### src/rtl/hdr_tonemap.sv
// Log-radiance to RGB565 tone mapper: per-channel offset/shift taken from the previous
// frame's min/max, two-stage pipeline, and a 4-entry first-word-fall-through output FIFO.
module hdr_tonemap #(
    parameter int N             = 16,
    parameter int FP            = 8,
    parameter int PIX_PER_FRAME = 76800
) (
    input  logic                clk,
    input  logic                rst,
    input  logic signed [N-1:0] lE_red,
    input  logic signed [N-1:0] lE_green,
    input  logic signed [N-1:0] lE_blue,
    input  logic                le_valid,
    output logic                le_ready,
    output logic [15:0]         pix_out,
    output logic                pix_valid,
    input  logic                pix_ready,
    output logic                frame_done
);
    localparam int SH_W  = $clog2(N + 2);
    localparam int CNT_W = $clog2(PIX_PER_FRAME);
    localparam logic [CNT_W-1:0]   LAST  = CNT_W'(PIX_PER_FRAME - 1);
    localparam logic signed [N-1:0] S_MAX = {1'b0, {(N-1){1'b1}}};
    localparam logic signed [N-1:0] S_MIN = {1'b1, {(N-1){1'b0}}};

    function automatic logic [SH_W-1:0] bit_len(input logic [N-1:0] span);
        logic [SH_W-1:0] l;
        l = '0;
        for (int i = 0; i < N; i++)
            if (span[i]) l = SH_W'(i + 1);
        return l;
    endfunction

    function automatic logic [SH_W-1:0] frame_shift(input logic [SH_W-1:0] l,
                                                    input logic [SH_W-1:0] bits);
        return (l > bits) ? l - bits : '0;
    endfunction

    // Negative offsets floor to zero, large values saturate at the channel limit.
    function automatic logic [5:0] map_chan(input logic signed [N:0]   d,
                                            input logic [SH_W-1:0]     sh,
                                            input logic [5:0]          lim);
        logic signed [N:0] v;
        v = d >>> sh;
        if (d < 0)
            return 6'd0;
        else if (v > $signed({{(N-5){1'b0}}, lim}))
            return lim;
        else
            return v[5:0];
    endfunction

    logic signed [N-1:0] le [3];
    logic signed [N-1:0] lo_q [3], lo_d [3], min_q [3], min_d [3], max_q [3], max_d [3];
    logic signed [N-1:0] mn [3], mx [3];
    logic [N-1:0]        span [3];
    logic [SH_W-1:0]     len [3], sh_q [3], sh_d [3], sh_p1_q [3];
    logic signed [N:0]   d_p1_q [3], d_p1_d [3];
    logic [CNT_W-1:0]    in_cnt_q, in_cnt_d, out_cnt_q, out_cnt_d;
    logic                vld_p1_q, vld_p1_d, vld_p2_q, vld_p2_d;
    logic [4:0]          r5, b5;
    logic [5:0]          g6;
    logic [15:0]         pix_p2_q, pix_p2_d;
    logic [15:0]         mem_q [4];
    logic [1:0]          wr_ptr_q, wr_ptr_d, rd_ptr_q, rd_ptr_d;
    logic [2:0]          cnt_q, cnt_d;
    logic                frame_done_q, frame_done_d;
    logic                accept, last_in, push, pop;

    assign le[0] = lE_red;
    assign le[1] = lE_green;
    assign le[2] = lE_blue;

    assign le_ready   = (4'(cnt_q) + 4'(vld_p1_q) + 4'(vld_p2_q)) < 4'd4;
    assign pix_valid  = (cnt_q != 3'd0);
    assign pix_out    = mem_q[rd_ptr_q];
    assign frame_done = frame_done_q;

    // Accept / statistics: the last pixel's value is folded in before the frame closes.
    always_comb begin
        accept   = le_valid && le_ready;
        last_in  = (in_cnt_q == LAST);
        in_cnt_d = in_cnt_q;
        vld_p1_d = accept;
        if (accept) in_cnt_d = last_in ? '0 : in_cnt_q + 1'b1;
        for (int c = 0; c < 3; c++) begin
            mn[c]     = (le[c] < min_q[c]) ? le[c] : min_q[c];
            mx[c]     = (le[c] > max_q[c]) ? le[c] : max_q[c];
            span[c]   = mx[c] - mn[c];
            len[c]    = bit_len(span[c]);
            d_p1_d[c] = {le[c][N-1], le[c]} - {lo_q[c][N-1], lo_q[c]};
            lo_d[c]   = lo_q[c];
            sh_d[c]   = sh_q[c];
            min_d[c]  = min_q[c];
            max_d[c]  = max_q[c];
            if (accept) begin
                min_d[c] = mn[c];
                max_d[c] = mx[c];
                if (last_in) begin
                    lo_d[c]  = mn[c];
                    sh_d[c]  = frame_shift(len[c], (c == 1) ? SH_W'(6) : SH_W'(5));
                    min_d[c] = S_MAX;
                    max_d[c] = S_MIN;
                end
            end
        end
    end

    // S2: shift, clamp and pack
    always_comb begin
        vld_p2_d = vld_p1_q;
        r5       = 5'(map_chan(d_p1_q[0], sh_p1_q[0], 6'd31));
        g6       = map_chan(d_p1_q[1], sh_p1_q[1], 6'd63);
        b5       = 5'(map_chan(d_p1_q[2], sh_p1_q[2], 6'd31));
        pix_p2_d = {r5, g6, b5};
    end

    // Output FIFO and pop-side frame counter
    always_comb begin
        push         = vld_p2_q;
        pop          = pix_valid && pix_ready;
        wr_ptr_d     = push ? wr_ptr_q + 2'd1 : wr_ptr_q;
        rd_ptr_d     = pop ? rd_ptr_q + 2'd1 : rd_ptr_q;
        cnt_d        = cnt_q + {2'b00, push} - {2'b00, pop};
        out_cnt_d    = out_cnt_q;
        frame_done_d = 1'b0;
        if (pop) begin
            out_cnt_d    = (out_cnt_q == LAST) ? '0 : out_cnt_q + 1'b1;
            frame_done_d = (out_cnt_q == LAST);
        end
    end

    always_ff @(posedge clk) begin
        if (rst) begin
            vld_p1_q     <= 1'b0;
            vld_p2_q     <= 1'b0;
            wr_ptr_q     <= '0;
            rd_ptr_q     <= '0;
            cnt_q        <= '0;
            in_cnt_q     <= '0;
            out_cnt_q    <= '0;
            frame_done_q <= 1'b0;
            for (int c = 0; c < 3; c++) begin
                lo_q[c]  <= '0;
                sh_q[c]  <= (c == 1) ? SH_W'(FP - 3) : SH_W'(FP - 2);
                min_q[c] <= S_MAX;
                max_q[c] <= S_MIN;
            end
        end else begin
            vld_p1_q     <= vld_p1_d;
            vld_p2_q     <= vld_p2_d;
            wr_ptr_q     <= wr_ptr_d;
            rd_ptr_q     <= rd_ptr_d;
            cnt_q        <= cnt_d;
            in_cnt_q     <= in_cnt_d;
            out_cnt_q    <= out_cnt_d;
            frame_done_q <= frame_done_d;
            for (int c = 0; c < 3; c++) begin
                lo_q[c]  <= lo_d[c];
                sh_q[c]  <= sh_d[c];
                min_q[c] <= min_d[c];
                max_q[c] <= max_d[c];
            end
        end
    end

    // Datapath registers carry no reset; the valid flags qualify them.
    always_ff @(posedge clk) begin
        for (int c = 0; c < 3; c++) begin
            d_p1_q[c]  <= d_p1_d[c];
            sh_p1_q[c] <= sh_q[c];
        end
        pix_p2_q <= pix_p2_d;
        if (push) mem_q[wr_ptr_q] <= pix_p2_q;
    end
endmodule

### config.mk
export PLATFORM = ihp-sg13g2
export DESIGN_NAME = hdr_tonemap
export DESIGN_NICKNAME = d
export VERILOG_FILES = /design/src/rtl/hdr_tonemap.sv
export SDC_FILE = /design/constraint.sdc
export NUM_CORES = 1
export LEC_CHECK = 0
export BUFFER_PORTS_ARGS = -buffer_cell sg13g2_buf_2
export CORE_ASPECT_RATIO = 1.25
export CORE_MARGIN = 20
export CORE_UTILIZATION = 45
export CTS_BUF_LIST = sg13g2_buf_4 sg13g2_buf_8 sg13g2_buf_16
export CTS_CLUSTER_SIZE = 7
export DETAILED_ROUTE_END_ITERATION = 12
export PLACE_DENSITY = 0.65
export SLEW_MARGIN = 25
export SYNTH_ARGS = -nofsm -noshare
export SYNTH_HDL_FRONTEND = slang
export SYNTH_SLANG_ARGS = --single-unit
### constraint.sdc
create_clock -name clk -period 5.1 [get_ports clk]
set_input_delay 0.765 -clock clk [delete_from_list [all_inputs] [get_ports clk]]
set_output_delay 0.765 -clock clk [all_outputs]
set_load 0.05 [all_outputs]
Yosys cells after proc, flatten, opt, wreduce, memory -nomap -nowiden
Memories as Yosys holds them, arrays and structs flattened. A register that Yosys moved wholly into a read port is not among the register bits.
Cells that the tools add are included.
Word-level totals
  bits in registers: 60
  RAM bits: 289
  input bits: 52
  output and inout port bits: 19
  logic and storage cells: 178
  memories kept: 7
Operators by class
  add/subtract/negate cells: 17
  $lt $le $gt $ge: 16
  eq/ne operators: 2
  shift operators: 3
  mux-type cells: 105
  bitwise operators: 13
  reductions and logical operators: 4
Memory list
  mem_q: words 4, bits a word 16, rd ports 1, clocked after Yosys merged registers in 1, write ports 1, line 64  | logic [15:0] mem_q [4];
  d_p1_q: words 3, bits a word 17, rd ports 3, clocked after Yosys merged registers in 0, write ports 3, line 58  | logic signed [N:0] d_p1_q [3], d_p1_d [3];
  lo_q: words 3, bits a word 16, rd ports 3, clocked after Yosys merged registers in 0, write ports 3, line 54  | logic signed [N-1:0] lo_q [3], lo_d [3], min_q [3], min_d [3], max_q [3], max_d [3];
  max_q: words 3, bits a word 16, rd ports 3, clocked after Yosys merged registers in 0, write ports 3, line 54
  min_q: words 3, bits a word 16, rd ports 3, clocked after Yosys merged registers in 0, write ports 3, line 54
  sh_p1_q: words 3, bits a word 5, rd ports 3, clocked after Yosys merged registers in 0, write ports 3, line 57  | logic [SH_W-1:0] len [3], sh_q [3], sh_d [3], sh_p1_q [3];
  +1 memories
Operators with widths (number)
  two-way mux 16 bit: 33
  two-way mux 5 bit: 54
  less-than comparator 17 x 1 -> 1 bit, second input constant: 3
  >>> shifter 17 x 5 -> 17 bit: 3
  subtractor 16 x 16 -> 17 bit: 3
  > comparator 16 bit: 3
  less-than comparator 16 bit: 3
  subtractor 16 bit: 3
  adder 17 x 1 -> 17 bit, second input constant: 2
  equality test 17 bit, second input constant: 2
  > comparator 17 x 6 -> 1 bit, second input constant: 2
  two-way mux 17 bit: 2
  > comparator 17 x 7 -> 1 bit, second input constant: 1
  > comparator 5 x 3 -> 1 bit, second input constant: 3
  subtractor 5 x 3 -> 5 bit, second input constant: 3
  bitwise OR 1 bit: 12
  two-way mux 3 bit: 3
  two-way mux 1 bit: 8
  two-way mux 2 bit: 4
  two-way mux 6 bit: 1
  adder 2 x 1 -> 2 bit, second input constant: 2
  adder 3 x 1 -> 4 bit: 1
  adder 4 x 1 -> 4 bit: 1
  less-than comparator 4 x 3 -> 1 bit, second input constant: 1
  other kinds (6): 7

Depth between registers and ports, before layout
An unclocked memory read counts as a cell.
  word-level depth: 25
  mapped depth: 31
  gate-level depth less buffers: 20

Worst setup path before layout
No wires, ideal clock.
  kind: input to register
  start point: in lE_red[12]
  end point: mem sh_q[0][0] (netlist bit)
  setup time: 122 ps
  arrival time: 4001 ps
  required time: 4978 ps
  setup slack: 977 ps
  stages: 30
  path buffers: 10
  cells stage by stage: buf_8 nand2b_2 nor2b_2 nand4_1 buf_2 or4_1 buf_4 a221oi_1 or3_1 buf_8 or4_2 and4_1 buf_4 o21ai_1 buf_4 a221oi_1 o21ai_1 buf_4 a22oi_1 buf_4 o21ai_1 a221oi_1 buf_4 a221oi_1 buf_4 a221oi_1 nor3_2 a21oi_1 nand4_1 a21oi_2
RTL lines
  from (decl): line 10  | input logic signed [N-1:0] lE_red,
  to (decl): line 57

==> impl_results.md <==
* DIE WIDTH at 328.1 µm
* Metal3 routed wirelength at 38.54 mm
* Latest clock arrival within the worst-skew pair at 300 ps
* H-tree depth at 3
* WHS Endpoint: sh_p1_q[0][7]
* Cells after Synth at 3257
* Final WL at 92.56 mm
* Post-CTS resize count at 0
* Least-Margin Pin Slew at 570.7 ps
* Die ar. at 131300 µm²
* Port Buffers at 70
* Synth top area cells: dfrbpq_1 (36%), mux2_1 (7.9%), nor2_1 (5.6%)
* Final core utilization at 49.70%
* Wl on Metal2 at 49.70 mm
* Final Non-Filler Cells at 3538
* Via density at 6.262
* CP Cell Sequence: buf_2 > buf_1 > nand2b_2 > nor2b_2 > nand4_1 > or4_1 > a221oi_1 > or3_1 > mux2_1 > nor2b_1 > o21ai_1 > a21oi_1 > o21ai_1 > a22oi_1 > nor3_2 > a221oi_1 > a221oi_1 > buf_2 > a221oi_1 > nor3_2 > a21oi_1 > nand4_1 > a21oi_2
* Synth warnings at 7
* Num CTS Buffers at 59
* RSZ-0062 raised after global routing: no
* Max-fanout violation count at 0
* ANT cells at 0
* Initial antenna violation count at 0
* Post-synth top cells: nor2_1 (361), dfrbpq_1 (345), buf_1 (300), nand2_1 (245), o21ai_1 (223)
* Clock Sinks at 345
* Tapcells at 0
* Yosys top cell area share at 36.20%
* Fin Setup TNS at 0 ps
* Routed Antenna Nets at 0
* CTS tree: built
* Design area at 50770 µm²
* Largest area contributor in the netlist: dfrbpq_1
* Final hold vios at 0
* Metal3 usage at 13.62%
* Worst Setup Start Kind: input pin
* Metal4 WL at 4.298 mm
* Final setup fails at 0
* GRT Max-Usage Layer: Metal2
* Placed Area at 47760 µm²
* R2r worst-path depth at 22
* Share of cells above drive strength 1 at 4.522%
* Synth Flop Type: dfrbpq_1
* Max-cap violations at 0
* R2r setup slk at 760 ps
* Critical path's top delay family: compound AO/OA/AOI/OAI gates
* Arrival @ worst endpoint at 4880 ps
* Placed insts at 3470
* Post-layout min period at 4704 ps
* Power Total at 8.108 mW
* WP buf/inv at 3
* Site Rows at 94
* Core area at 102200 µm²
* Clock Skew at 10.93 ps
* Tightest Hold Check Type: reg -> reg
* Hold depth at 0
* Critical path required time at 5270 ps
* Worst-path clk slew at 30 ps
* Hold Buf Count CTS at 0
* Slowest cell on crit path: a221oi_1
* RR Endpoint: sh_q[0][1]
* Metal2 GRT Util at 23.43%
* # DRC at 0
* Slew headroom at 77.24%
* Vias in the first global route at 21420
* Routability Congestion at 0.4798
* Netlist cell types at 40
* Via count at 22160
* Routing usage on Metal4 at 0.1684%
* Syn Std Cell Area at 46690 µm²
* DR WL/cell at 26.16 µm
* CP dominant cell by count: a221oi_1
* Initial DRC count at 1327
* Power Density at 159.7 nW/µm²
* Most common cell in the netlist: nor2_1
* CP endpoint kind: flip-flop
* Leak at 3439 nW
* Clock Root Buffer: buf_16
* Slowest stage delay, CP at 340 ps
* Fin nets at 3585
* Outcome: complete, no violations
* Final HPWL DP at 73.59 mm
* Total grt overflow at 0
* Area grow syn2layout at 8.744%
* Worst vdd ir at 7.766 mV
* Die Height at 400.1 µm
* Seq cells post-synth at 345
* Total iterations of the first detailed-routing run at 7
* Initial Util at 45.70%
* I/O pin cnt at 71
* First-pass GRT wire length at 142.6 mm
* Final worst path period share at 92.23%
* WS Path Type: in -> reg
* Post-synthesis sequential area ratio at 36.20%
* Min-delay src: sh_q[0][7]
* Largest net degree at the start of global routing at 9
* CP Max Fanout at 8
* Fmax at 212.6 MHz
* Max Slew Vio Count at 0
* Max Buffers Root-to-Sink at 3
* Launching point of the worst reg2reg path: max_q[0][4]
* Gr usage total at 9.051%
* Mean post-synth cell area at 14.33 µm²
## placed cells by master, fill, tap and decap left out, drive strengths merged
master	n
nor2	361
buf	350
dfrbpq	345
tiehi	345
nand2	245
o21ai	223
mux2	202
a21oi	186
nand2b	150
inv	139
xnor2	117
nor3	113
nand3	104
nor2b	97
xor2	84
a22oi	83
a221oi	78
nor4	53
and2	52
a21o	44
nand4	39
or2	31
mux4	30
nand3b	16
or3	15
and3	13
and4	13
or4	10
## through the flow
step           worst slack (ps)  hold WS, ps
3_5_place_dp              45.58        197.7
6_report                  396.1        202.2
3_3_place_gp              179.6        196.8
2_1_floorplan             976.7        192.7
5_1_grt                   147.2        211.0
4_1_cts                   401.3        204.8
## cell type report
cell class	count	area, µm²
multi-input cells	2359	25400
clock buffers	66	2994
inverters	139	767.5
tie cells	345	2504
flip-flops and latches	345	16900
fillers	6073	51390
repair buffers	284	2201
## report_power, final
| part | switching, mW | internal (mW) |
|---|---|---|
| registers | 0.0940 | 3.80 |
| clock network | 0.896 | 1.88 |
| logic | 0.854 | 0.588 |
| total | 1.84 | 6.26 |
## worst reg2reg max path: stages, from the launching register on
cell and delay (ps):
dfrbpq_1 180, buf_1 200, nand2b_1 120, nand3_1 150, a221oi_1 290, or4_1 190
buf_1 150, o21ai_1 130, a221oi_1 370, nor3_1 140, nor3_1 260, nand2_1 100
a221oi_1 300, or3_1 170, a21oi_1 70, nor4_1 300, o21ai_1 190, o21ai_1 130
a22oi_1 90, nor3_1 290, mux2_1 240, a21o_1 120, nand3_1 40
## how the worst max path moves through the flow
stage,startpoint,to,cells after the start
2_1_floorplan,lE_red[12],sh_q[0][0],30
3_3_place_gp,lE_red[1],sh_q[0][0],23
3_5_place_dp,lE_red[12],sh_q[0][0],23
4_1_cts,lE_red[12],sh_q[0][0],23
5_1_grt,lE_red[1],sh_q[0][0],23
6_report,lE_red[12],sh_q[0][0],23
## logic make-up after synthesis
| family | after synthesis | synth area share [%] |
|---|---|---|
| XOR/XNOR | 201 | 6.249 |
| AO/OA/AOI/OAI | 614 | 13.52 |
| other | 1 | 0.01555 |
| buffers and inverters | 552 | 9.374 |
| AND/OR/NAND/NOR | 1312 | 24.34 |
| flip-flops | 345 | 36.20 |
| multiplexers | 232 | 10.30 |
## timing repair
item,CTS,global route
endpoints found under the hold margin,0,0
endpoints found under the setup margin,0,1
setup buffers,0,2
## routing by layer
| metal | vias up | part of all wire (%) |
|---|---|---|
| Metal1 | 11520 | - |
| Metal4 | 8 | 4.6 |
| Metal3 | 604 | 42 |
| Metal2 | 10030 | 54 |
| Metal5 | - | 0.018 |
## registers in the layout (all words and copies together), names as in the netlist, named ones only
signal      count
mem_q          64
d_p1_q         51
lo_q           48
max_q          48
min_q          48
in_cnt_q       17
out_cnt_q      17
pix_p2_q       16
sh_p1_q        12
sh_q           12
cnt_q           3
rd_ptr_q        2
wr_ptr_q        2
frame_done      1
push            1
vld_p1_q        1
No activity file was read; power rests on OpenSTA's default activity.
